### config.mk
export PLATFORM = ihp-sg13g2
export DESIGN_NAME = gamma_pipe
export DESIGN_NICKNAME = d
export VERILOG_FILES = /design/src/rtl/gamma_pkg.sv /design/src/rtl/gamma_lut_ram.sv /design/src/rtl/gamma_pipe.sv
export SDC_FILE = /design/constraint.sdc
export NUM_CORES = 1
export LEC_CHECK = 0
export ABC_AREA = 1
export CORE_ASPECT_RATIO = 2
export CORE_UTILIZATION = 40
export CTS_BUF_LIST = sg13g2_buf_16
export CTS_CLUSTER_DIAMETER = 120
export DETAILED_ROUTE_END_ITERATION = 8
export DONT_BUFFER_PORTS = 1
export PLACE_DENSITY = 0.66
export SLEW_MARGIN = 20
export SYNTH_ARGS = -nofsm -noshare
export SYNTH_HDL_FRONTEND = slang
export SYNTH_SLANG_ARGS = --single-unit
export TNS_END_PERCENT = 5
### constraint.sdc
create_clock -name clk -period 1.19 [get_ports clk]
set_input_delay 0.1785 -clock clk [delete_from_list [all_inputs] [get_ports clk]]
set_output_delay 0.1785 -clock clk [all_outputs]
set_load 0.02 [all_outputs]
### src/rtl/gamma_pkg.sv
// ============================================================================
// Module  : gamma_pkg
// Brief   : Shared types and helpers for the gamma correction pipeline.
// Rev     : 1.0  initial release
// ============================================================================
`default_nettype none

package gamma_pkg;

    localparam int LUT_W = 8;

    typedef enum logic [0:0] {
        ST_INIT = 1'b0,
        ST_RUN  = 1'b1
    } state_e;

    // MSB-first bit replication of value[in_w-1:0] into out_w bits; truncates to
    // the top out_w bits when out_w < in_w. Result is right-aligned.
    function automatic logic [7:0] replicate(input logic [7:0] value,
                                             input int in_w,
                                             input int out_w);
        logic [7:0] res;
        res = '0;
        for (int i = 0; i < 8; i++) begin
            if (i < out_w) begin
                res[out_w - 1 - i] = value[in_w - 1 - (i % in_w)];
            end
        end
        return res;
    endfunction

endpackage

`default_nettype wire

### src/rtl/gamma_lut_ram.sv
// ============================================================================
// Module  : gamma_lut_ram
// Brief   : One-channel synchronous LUT RAM, read-enable, read-before-write.
// Rev     : 1.0  initial release
// ============================================================================
`default_nettype none

module gamma_lut_ram #(
    parameter int ADDR_W = 5,
    parameter int DATA_W = 8
) (
    input  logic              clk,
    input  logic              we,
    input  logic [ADDR_W-1:0] waddr,
    input  logic [DATA_W-1:0] wdata,
    input  logic              re,
    input  logic [ADDR_W-1:0] raddr,
    output logic [DATA_W-1:0] rdata
);

    logic [DATA_W-1:0] mem [2**ADDR_W];
    logic [DATA_W-1:0] rdata_q;
    logic [DATA_W-1:0] rdata_d;

    always_comb begin
        rdata_d = mem[raddr];
    end

    // Both updates are non-blocking, so a same-address read returns the old word.
    always_ff @(posedge clk) begin
        if (we) begin
            mem[waddr] <= wdata;
        end
        if (re) begin
            rdata_q <= rdata_d;
        end
    end

    assign rdata = rdata_q;

endmodule

`default_nettype wire

### src/rtl/gamma_pipe.sv
// ============================================================================
// Module  : gamma_pipe
// Brief   : Multi-channel 2-stage gamma LUT pipeline with per-pixel bypass.
// Rev     : 1.0  initial release
// ============================================================================
`default_nettype none

module gamma_pipe
    import gamma_pkg::*;
#(
    parameter int CHANNELS = 3,
    parameter int IN_BITS  = 5,
    parameter int OUT_BITS = 8
) (
    input  logic                         clk,
    input  logic                         reset_n,
    input  logic                         in_valid,
    output logic                         in_ready,
    input  logic [CHANNELS*IN_BITS-1:0]  in_pixel,
    input  logic                         in_bypass,
    output logic                         out_valid,
    input  logic                         out_ready,
    output logic [CHANNELS*OUT_BITS-1:0] out_pixel,
    input  logic                         lut_we,
    input  logic [CHANNELS-1:0]          lut_chan_mask,
    input  logic [IN_BITS-1:0]           lut_addr,
    input  logic [LUT_W-1:0]             lut_data,
    output logic                         lut_busy
);

    localparam logic [IN_BITS-1:0] LAST_ADDR = IN_BITS'((2**IN_BITS) - 1);

    state_e                       state_q, state_d;
    logic [IN_BITS-1:0]           fill_addr_q, fill_addr_d;
    logic                         s1_valid_q, s1_valid_d;
    logic                         s1_bypass_q, s1_bypass_d;
    logic [CHANNELS*IN_BITS-1:0]  s1_pixel_q, s1_pixel_d;
    logic                         out_valid_q, out_valid_d;
    logic [CHANNELS*OUT_BITS-1:0] out_pixel_q, out_pixel_d;

    logic                         stall;
    logic                         accept;
    logic [LUT_W-1:0]             fill_val;
    logic [CHANNELS-1:0]          ram_we;
    logic [IN_BITS-1:0]           ram_waddr;
    logic [LUT_W-1:0]             ram_wdata;
    logic [LUT_W-1:0]             rd_data [CHANNELS];
    logic [CHANNELS*OUT_BITS-1:0] result;

    assign stall     = out_valid_q && !out_ready;
    assign accept    = in_valid && in_ready;
    assign out_valid = out_valid_q;
    assign out_pixel = out_pixel_q;

    always_ff @(posedge clk or negedge reset_n) begin
        if (!reset_n) begin
            state_q     <= ST_INIT;
            fill_addr_q <= '0;
        end else begin
            state_q     <= state_d;
            fill_addr_q <= fill_addr_d;
        end
    end

    always_comb begin
        state_d     = state_q;
        fill_addr_d = fill_addr_q;
        case (state_q)
            ST_INIT: begin
                fill_addr_d = fill_addr_q + IN_BITS'(1);
                if (fill_addr_q == LAST_ADDR) begin
                    state_d = ST_RUN;
                end
            end
            ST_RUN:  state_d = ST_RUN;
            default: state_d = ST_INIT;
        endcase
    end

    always_comb begin
        fill_val                = '0;
        fill_val[IN_BITS-1:0]   = fill_addr_q;
    end

    // INIT owns the write port for the ramp fill; host writes are ignored there.
    always_comb begin
        lut_busy  = 1'b1;
        in_ready  = 1'b0;
        ram_we    = '0;
        ram_waddr = fill_addr_q;
        ram_wdata = replicate(fill_val, IN_BITS, LUT_W);
        case (state_q)
            ST_INIT: ram_we = '1;
            ST_RUN: begin
                lut_busy  = 1'b0;
                in_ready  = !stall;
                ram_we    = lut_we ? lut_chan_mask : '0;
                ram_waddr = lut_addr;
                ram_wdata = lut_data;
            end
            default: ;
        endcase
    end

    for (genvar c = 0; c < CHANNELS; c++) begin : g_chan
        logic [LUT_W-1:0] raw_ext;
        logic [LUT_W-1:0] byp_full;

        always_comb begin
            raw_ext              = '0;
            raw_ext[IN_BITS-1:0] = s1_pixel_q[c*IN_BITS +: IN_BITS];
        end

        assign byp_full = replicate(raw_ext, IN_BITS, OUT_BITS);
        assign result[c*OUT_BITS +: OUT_BITS] = s1_bypass_q ? byp_full[OUT_BITS-1:0]
                                                            : rd_data[c][LUT_W-1 -: OUT_BITS];

        gamma_lut_ram #(
            .ADDR_W (IN_BITS),
            .DATA_W (LUT_W)
        ) u_ram (
            .clk   (clk),
            .we    (ram_we[c]),
            .waddr (ram_waddr),
            .wdata (ram_wdata),
            .re    (!stall),
            .raddr (in_pixel[c*IN_BITS +: IN_BITS]),
            .rdata (rd_data[c])
        );
    end

    // The RAM read enable tracks !stall, so stage 1 and its RAM word freeze together.
    always_comb begin
        s1_valid_d  = s1_valid_q;
        s1_bypass_d = s1_bypass_q;
        s1_pixel_d  = s1_pixel_q;
        out_valid_d = out_valid_q;
        out_pixel_d = out_pixel_q;
        if (!stall) begin
            s1_valid_d  = accept;
            s1_bypass_d = in_bypass;
            s1_pixel_d  = in_pixel;
            out_valid_d = s1_valid_q;
            if (s1_valid_q) begin
                out_pixel_d = result;
            end
        end
    end

    always_ff @(posedge clk or negedge reset_n) begin
        if (!reset_n) begin
            s1_valid_q  <= 1'b0;
            s1_bypass_q <= 1'b0;
            s1_pixel_q  <= '0;
            out_valid_q <= 1'b0;
            out_pixel_q <= '0;
        end else begin
            s1_valid_q  <= s1_valid_d;
            s1_bypass_q <= s1_bypass_d;
            s1_pixel_q  <= s1_pixel_d;
            out_valid_q <= out_valid_d;
            out_pixel_q <= out_pixel_d;
        end
    end

endmodule

`default_nettype wire

==> results.toml, run 1 <==
[clock_network]
cts_tree = "built"
numCtsBuffers = 122
htreeDepth = 4
cts_max_path_buffers = 3
clk_pin_slew_worst_paths_ps = 30
clkSinkCount = 840
clkLatencyLatePin_ps = 380
cts_root_buf = "buf_16"

[logic_synthesis]
synthXorXnorAreaFrac = 0.0005605
synth_warnings = 1
synth_flop_cell = "dfrbpq_1"
postSynthCellCount = 5003
ys_seq_area_frac = 0.5297
synth-compound-area-share = 0.1100
synth_comb_area_leader = "simple AND/OR/NAND/NOR gates"
synth.area.top_cells = "dfrbpq_1 (53%), nand2_1 (13%), o21ai_1 (9.3%)"
ys_ff_latch = 840
syn-mean-instance-area_um2 = 15.53
muxShareOfSynthArea = 0
synth_cell_type_count = 29
synth_top_area_cell = "dfrbpq_1"
synthSimpleGateAreaFrac = 0.2570
netlist_area_um2 = 77690
yosysTopAreaCellShare = 0.5297

[worst_setup_path]
crit_chain = "buf_8 -> inv_16 -> nand2_2 -> inv_4 -> a21oi_2 -> buf_2 -> inv_4 -> nor3_2 -> buf_8 -> nand3_1 -> buf_4 -> buf_1 -> buf_2 -> o21ai_1"
reg2reg_to = "g_chan[0].u_ram.mem[3][7]"
reg2reg_depth = 14
worstReg2RegStart = "state_q"
start_kind = "flop"
critPathMaxFanout = 8
critPathKind = "reg -> reg"
cpMaxStageDelayCell = "dfrbpq_2"
crit_path_max_incr_delay_ps = 200
cp-startpoint = "state_q"
critPathRequiredTime_ps = 1430
cp.arrival_ps = 1750
rrSetupSlack_ps = -320
end_kind = "flop"

[min_path]
min_path_type = "in -> reg"
min_from = "in_pixel[11]"
holdPathEnd = "g_chan[2].u_ram.rdata[4]"
hold_depth = 2

[global_route]
overflow = 0
grtUsageTotal = 0.1005
grt_pass1_wl_um = 265000
grt_max_degree = 130
grt_pass1_vias = 35100
antenna_found_initial = 0

[die]
fp.dieH_um = 658.2
die_area_um2 = 228200
core-area_um2 = 192800
taps = 0
num_rows = 164
die_w_um = 346.6
ioPinCount = 64
start_util = 0.4029

[timing]
clock_skew_ps = 28.25
slew_headroom = 0.8513
final-setup-viol-count = 777
rsz0062_at_grt = "true"
whs_ps = -6.028
tightest_slew_ps = 372.8
fmax_ghz = 0.6612
min_period_over_period = 1.271
drv_fanout = 1
finalHoldViolations = 1
setup_ws_ps = -322.5
fin_crit_ps = 1513
slew_violations = 0

[drt]
via_count = 37330
wire_per_inst_um = 28.39
drc = 0
dr.pass1.iters = 5
first_iter_violations = 2733
routed_wl_um = 180100
ant_nets = 0
routed_via_density = 5.883

[place]
place_congestion = 0.5039
io_buffers = 0
numPlacedInstances = 6162
dpl.hpwl_um = 134600

[status]
status = "complete, but fails checks"
violations = "hold timing, fanout limit, setup timing"

[finish]
nets = 6377
stdcell_count = 6345
drive_above_1_share = 0.1385
nFillCells = 11110
final_cell_mix = "nand2_1 (1360), dfrbpq_1 (839), o21ai_1 (797)"
register_area_um2 = 41150
antennaDiodeCount = 0
fin_util = 0.5000
final_common_cell = "nand2_1"
multiInputGateArea_um2 = 28740
area_growth_pct = 24.11

[power]
ir_drop_uv = 20000
leakage_nw = 6676
p_total_w = 0.07063
pwr_density_cell_nw_per_um2 = 732.6

[flow_run]
drv_cap = 0
cells in the mapped netlist, types with 8 or more instances:
cell type,n
a21o_1,10
a21oi_1,123
buf_1,180
buf_16,21
buf_2,102
buf_4,117
buf_8,70
dfrbpq_1,840
inv_1,247
nand2_1,1403
nand2_2,8
nand2b_1,258
nand3_1,633
nand3b_1,35
nor2_1,102
nor2_2,12
nor2b_1,15
o21ai_1,797
worst max-delay path: cells and delay by family, from the launching register on:
kind	cells	cell delay (ps)
buffers and inverters	9	700
AO/OA/AOI/OAI	2	190
flip-flops	1	200
AND/OR/NAND/NOR	3	300
through the flow:
step | TNS [ps] | area [µm²] | setup WS (ps) | hold WS, ps
floorplan | -15550 | 83470 | -61.72 | 264.0
global placement | -144080 | 89170 | -357.2 | 273.8
detailed placement | -162490 | 89180 | -382.6 | 277.4
CTS | -143660 | 95810 | -319.4 | 1.131
global route | -216380 | 96420 | -402.3 | 1.559
finish | -144590 | 96420 | -322.5 | -6.028
flip-flops by register name, summed over array words and instances, names as in the netlist:
| name | flops |
|---|---|
| s1_valid_q | 1 |
| s1_pixel_q | 15 |
| state_q | 1 |
| fill_addr_q | 5 |
| out_pixel | 24 |
| out_valid | 1 |
| s1_bypass_q | 1 |
| g_chan.u_ram.mem | 768 |
| g_chan.u_ram.rdata | 24 |
cell families (layout without fill, tap and decap cells):
group                     Yosys count  after routing
AOI/OAI and AO/OA                 935            935
xor gates and xnor gates            3              3
and+or+nand+nor                  2479           2479
buffers and inverters             745           1296
other                               1            792
DFF                               840            840
how the worst max path moves through the flow:
stage                                      end  slack (ps)  cells past startpoint
global placement      g_chan[2].u_ram.rdata[4]        -360                     11
finish               g_chan[0].u_ram.mem[3][7]        -320                     14
detailed placement  g_chan[2].u_ram.mem[11][5]        -380                     14
CTS                  g_chan[0].u_ram.mem[3][3]        -320                     12
floorplan            g_chan[2].u_ram.mem[5][7]         -60                     12
global route         g_chan[0].u_ram.mem[2][3]        -400                     13
report_power, final:
group	switching, W	internal [W]
sequential	0.000986	0.0397
clock	0.00862	0.0157
combinational	0.00316	0.00242
repair_timing:
action                                  4_1_cts  5_1_grt
endpoints found under the setup margin      771      803
setup buffers                                21       16
pin swaps                                    44       34
endpoints found under the hold margin        40        5
resized for setup                            70       82
hold buffers                                 11        2
area by class of cell:
class	count	share of cell area
flip-flops and latches	840	0.4268
inverters	255	0.01519
multi-input cells	3417	0.2981
repair buffers	912	0.1396
clock buffers	129	0.06069
tie cells	792	0.05962
per-layer routing:
layer | routed length (µm) | share of wire | global-route usage | vias up
Metal1 | - | - | - | 18810
Metal2 | 102600 | 0.57 | 0.2802 | 17250
Metal3 | 65600 | 0.36 | 0.1299 | 1262
Metal4 | 11880 | 0.066 | 0.007528 | 8
Metal5 | 89 | 0.00049 | 0 | -
(Power assumes the default switching activity.)
==> run 2, diff against run 1 <==
--- a/config.mk
+++ b/config.mk
@@ -13,6 +13,7 @@
 export DETAILED_ROUTE_END_ITERATION = 8
 export DONT_BUFFER_PORTS = 1
 export PLACE_DENSITY = 0.66
+export SKIP_CTS_REPAIR_TIMING = 1
 export SLEW_MARGIN = 20
 export SYNTH_ARGS = -nofsm -noshare
 export SYNTH_HDL_FRONTEND = slang
==> run 2 against run 1 <==
The run still ends with hold timing, fanout limit, setup timing unresolved. Combinational power barely moved. Via count barely moved. Register-to-register slack got worse by 20 ps. Total power barely moved.
==> results.toml, run 2 (synthesis gave the netlist of run 1 again) <==
[worst_setup_path]
critPathMaxFanout = 8
cp-startpoint = "state_q"
critPathRequiredTime_ps = 1420
cpMaxStageDelayCell = "nor2b_2"
start_kind = "flop"
crit_chain = "buf_2 -> nor2_2 -> a21oi_2 -> inv_2 -> buf_1 -> nor2_2 -> nor2b_2 -> buf_8 -> nand2_1 -> buf_4 -> buf_4 -> o21ai_1"
critPathKind = "reg -> reg"
worstReg2RegStart = "state_q"
end_kind = "flop"
cp.arrival_ps = 1760
crit_path_max_incr_delay_ps = 230

[clock_network]
htreeDepth = 4
cts_root_buf = "buf_16"
clk_pin_slew_worst_paths_ps = 30
cts_tree = "built"
clkSinkCount = 840
numCtsBuffers = 122
clkLatencyLatePin_ps = 380
cts_max_path_buffers = 3

[drt]
routed_wl_um = 179300
drc = 0
via_count = 37350
wire_per_inst_um = 28.33
first_iter_violations = 2674
ant_nets = 0
routed_via_density = 5.899
dr.pass1.iters = 5

[timing]
rsz0062_at_grt = "true"
fmax_ghz = 0.6535
tightest_slew_ps = 370.0
drv_fanout = 2
min_period_over_period = 1.286
tns_ps = -150030
setup_ws_ps = -340.2
slew_violations = 0
fin_crit_ps = 1530
slew_headroom = 0.8524
clock_skew_ps = 29.04
whs_ps = -2.578
final-setup-viol-count = 769
finalHoldViolations = 1

[min_path]
min_from = "in_pixel[11]"
min_path_type = "in -> reg"

[place]
place_congestion = 0.5039
placed_cell_area_um2 = 89180
io_buffers = 0
dpl.hpwl_um = 134600
numPlacedInstances = 6162

[global_route]
grt_pass1_vias = 34950
overflow = 0
grt_pass1_wl_um = 263100
grtUsageTotal = 0.09965
grt_max_degree = 130
antenna_found_initial = 1

[die]
taps = 0
start_util = 0.4029
die_area_um2 = 228200
ioPinCount = 64
num_rows = 164
fp.dieH_um = 658.2
core-area_um2 = 192800
die_w_um = 346.6

[finish]
multiInputGateArea_um2 = 28700
nFillCells = 11120
largest_reg_flops = 768
drive_above_1_share = 0.1354
antennaDiodeCount = 0
final_common_cell = "nand2_1"
final_cell_mix = "nand2_1 (1367), dfrbpq_1 (839), o21ai_1 (797)"
area_growth_pct = 23.60
nets = 6363
largest-register = "g_chan.u_ram.mem"
design_area_um2 = 96020
register_area_um2 = 41150
stdcell_count = 6331

[flow_run]
drv_cap = 0

[status]
status = "complete, but fails checks"
violations = "hold timing, fanout limit, setup timing"

[power]
leakage_nw = 6695
pwr_density_cell_nw_per_um2 = 735.3
ir_drop_uv = 23500
run 2: cell count changes in the layout (fill, tap and decap cells not counted), moves of 4 or more:
cell     previous run  this run
buf_4             251       260
nand2_1          1360      1367
buf_16            152       148
nand2_2            51        44
buf_2             150       143
buf_8             230       221
run 2: worst paths after layout:
| kind | to | slack [ps] | cells after the start |
|---|---|---|---|
| setup / recovery | g_chan[1].u_ram.mem[22][5] | -340 | 12 |
| hold / removal | g_chan[2].u_ram.rdata[4] | -3 | 2 |
| setup reg to reg | g_chan[1].u_ram.mem[22][5] | -340 | 12 |
| hold reg to reg | g_chan[0].u_ram.mem[8][6] | 280 | 2 |
| max in group asynchronous | s1_pixel_q[10] | 630 | 2 |
| min in group asynchronous | out_pixel[0] | 500 | 2 |
run 2: cell type report:
type | count | share of cell area
timing repair buffer | 898 | 0.1365
inverter | 255 | 0.01523
multi-input combinational | 3417 | 0.2989
sequential | 840 | 0.4286
clock buffer | 129 | 0.06094
tie | 792 | 0.05986
run 2: critical path, delay by kind of cell, from the launching register on:
| family | cells | cell delay (ps) |
|---|---|---|
| and+or+nand+nor | 4 | 440 |
| AOI/OAI and AO/OA | 2 | 180 |
| DFF | 1 | 200 |
| buffers and inverters | 6 | 570 |
run 2: metal layers:
metal | vias to the layer above | wire length [µm] | global-route usage
Metal5 | - | 225 | 0
Metal3 | 1325 | 65050 | 0.1287
Metal2 | 17210 | 101700 | 0.2789
Metal1 | 18780 | - | -
Metal4 | 26 | 12310 | 0.006720
run 2: metrics by stage:
stage                     setup slack, ps    util  power [W]
after floorplan                    -61.72       -    0.04404
after global placement             -357.2  0.4625    0.04620
after detailed placement           -382.6  0.4625    0.04634
after CTS                          -347.6  0.4929    0.07056
after global routing               -435.2  0.4980    0.07249
final                              -340.2  0.4980    0.07060
run 2: power breakdown:
part           switching, W  internal, W  total, W
sequential         0.000987       0.0397    0.0407
combinational       0.00315      0.00240   0.00555
clock               0.00862       0.0157    0.0243
total                0.0128       0.0578    0.0706
==> run 3, diff against run 2 <==
--- a/config.mk
+++ b/config.mk
@@ -17,5 +17,6 @@
 export SLEW_MARGIN = 20
 export SYNTH_ARGS = -nofsm -noshare
 export SYNTH_HDL_FRONTEND = slang
+export SYNTH_HIERARCHICAL = 1
 export SYNTH_SLANG_ARGS = --single-unit
 export TNS_END_PERCENT = 5
==> run 3 against run 2 <==
The flow still finishes with violations (hold timing, fanout limit, setup timing). Clock power about the same. First-iteration DRC count increased by 27%. Design area increased by 0.39%. Global-route usage increased by 0.41 points. Setup slack got worse by 96 ps. Critical path type unchanged. Critical endpoint is now g_chan[0].u_ram/mem[21][3]. Largest cell class unchanged. Highest routed layer unchanged.
==> results.toml, run 3 <==
[status]
status = "complete, but fails checks"
violations = "hold timing, fanout limit, setup timing"

[global_route]
antenna_found_initial = 1
grtUsageTotal = 0.1037
grt_max_degree = 155
overflow = 0
grt_pass1_vias = 34760
grt_pass1_wl_um = 268700

[drt]
first_iter_violations = 3385
routed_via_density = 6.070
wire_per_inst_um = 29.91
routed_wl_um = 189000
dr.pass1.iters = 5
drc = 0
via_count = 38360
ant_nets = 0

[timing]
clock_skew_ps = 46.62
finalHoldViolations = 1
rsz0062_at_grt = "true"
fmax_ghz = 0.6149
whs_ps = -4.850
slew_headroom = 0.8091
tightest_slew_ps = 478.7
setup_ws_ps = -436.3
drv_fanout = 5
fin_crit_ps = 1626
slew_violations = 0
min_period_over_period = 1.367
final-setup-viol-count = 771

[clock_network]
numCtsBuffers = 122
cts_root_buf = "buf_16"
clkSinkCount = 840
htreeDepth = 4
cts_max_path_buffers = 3
cts_tree = "built"
clkLatencyLatePin_ps = 390
clk_pin_slew_worst_paths_ps = 30

[power]
clock_power_share = 0.342
comb_power_share = 0.081
power_frac_seq = 0.576
leakage_nw = 6662
p_int_w = 0.05795
ir_drop_uv = 38920
p_switching_w = 0.01278
switching_share = 0.1806
pwr_density_cell_nw_per_um2 = 733.8

[die]
fp.dieH_um = 658.5
die_area_um2 = 228300
die_w_um = 346.7
taps = 0
ioPinCount = 64
start_util = 0.4032
core-area_um2 = 192800
num_rows = 164

[place]
io_buffers = 0
pre_cts_slack_ps = -547.6
placed_cell_area_um2 = 89390
dpl.hpwl_um = 143300
place_congestion = 0.5709

[min_path]
min_path_type = "in -> reg"

[worst_setup_path]
start_kind = "flop"
rrSetupSlack_ps = -440
critPathRequiredTime_ps = 1430
end_kind = "flop"
critPathKind = "reg -> reg"
cp.arrival_ps = 1860
critPathMaxFanout = 8

[logic_synthesis]
synth.area.top_cells = "dfrbpq_1 (53%), nand2_1 (12%), o21ai_1 (9.4%)"
synth_top_area_cell = "dfrbpq_1"
synth_flop_cell = "dfrbpq_1"
yosysTopAreaCellShare = 0.5293
synth_warnings = 6
synthTopCellsByCount = "nand2_1 (1249), dfrbpq_1 (840), o21ai_1 (806)"
ys_seq_area_frac = 0.5293
netlist_area_um2 = 77750
synth_cell_type_count = 27
ys_ff_latch = 840
synth_most_common_cell = "nand2_1"
postSynthCellCount = 4846
syn-mean-instance-area_um2 = 16.04

[finish]
final_cell_mix = "nand2_1 (1245), dfrbpq_1 (839), o21ai_1 (806)"
largest_reg_flops = 768
area_growth_pct = 23.99
nets = 6344
design_area_um2 = 96390
nFillCells = 11120
final_common_cell = "nand2_1"
largest-register = "g_chan.u_ram/mem"
drive_above_1_share = 0.1540

[flow_run]
drv_cap = 0
==> run 3: changes by cell type after synthesis, moves of 85 or more <==
cell,change
nand3_1,-155
nand2_2,+118
nor2_1,+85
nand2_1,-154
buf_1,-85
inv_1,-89
==> run 3: critical path, cell delays in order (launching register included) <==
cell and delay [ps]:
dfrbpq_2 200, inv_4 50, buf_8 90, o21ai_1 220, buf_8 170, buf_16 80
inv_8 20, buf_1 80, nor3_2 120, buf_8 120, nand2_2 110, buf_4 120
o21ai_1 90
==> run 3: metrics by stage <==
step                      power (W)  setup TNS (ps)  hold slack [ps]  cells    util
after floorplan             0.04436         -265640            264.7   5635       -
after global placement      0.04640         -167540            274.5   6132  0.4636
after detailed placement    0.04653         -204820            278.0   6133  0.4636
after CTS                   0.07074         -232810           -239.1   6262  0.4940
after global routing        0.07267         -349390           -63.91   6312  0.4997
final                       0.07073         -213610           -4.850   6319  0.4999
==> run 3: path summary, 6_finish.rpt <==
| check | endpoint | from | cells after the start |
|---|---|---|---|
| max in group asynchronous | state_q | reset_n | 2 |
| worst min-delay path | s1_pixel_q[12] | in_pixel[12] | 1 |
| worst max-delay path | g_chan[0].u_ram/mem[21][3] | state_q | 12 |
| min in group asynchronous | s1_pixel_q[10] | reset_n | 2 |
| worst min register to register | g_chan[1].u_ram/mem[5][5] | g_chan[1].u_ram/mem[5][5] | 2 |
| worst max register to register | g_chan[0].u_ram/mem[21][3] | state_q | 12 |
==> run 3: cell families (layout without fill, tap and decap cells) <==
| kind of cell | after synthesis | count (layout) | synth area share |
|---|---|---|---|
| xor+xnor | 2 | 2 | 0.0003734 |
| compound gates | 924 | 924 | 0.1080 |
| simple gates | 2520 | 2520 | 0.2715 |
| flops | 840 | 840 | 0.5293 |
| mux | 11 | 11 | 0.002567 |
| other cells | 3 | 799 | 0.0002801 |
| buf+inv | 546 | 1223 | 0.08798 |
==> run 3: routing by layer <==
metal / track usage / wire length [µm] / vias to the layer above
Metal1: - / - / 18720
Metal2: 0.3056 / 107700 / 17870
Metal3: 0.1157 / 59370 / 1754
Metal4: 0.01454 / 21790 / 22
Metal5: 0 / 102 / -
==> run 3: final cells by class <==
class	instances	area, µm²	area share
flip-flops and latches	840	41150	0.4269
tie cells	792	5748	0.05963
repair buffers	912	12620	0.1310
clock buffers	129	5851	0.06070
inverters	182	1210	0.01255
multi-input cells	3457	29770	0.3088
diodes	7	38.10	0.0003953
==> run 3: power by group through the flow <==
stage | Combinational (W) | Sequential (W) | Clock (W)
final | 0.00574 | 0.0408 | 0.0242
after global routing | 0.00634 | 0.0409 | 0.0254
after CTS | 0.00552 | 0.0408 | 0.0244
after detailed placement | 0.00548 | 0.0411 | 0
after global placement | 0.00538 | 0.0410 | 0
after floorplan | 0.00376 | 0.0406 | 0
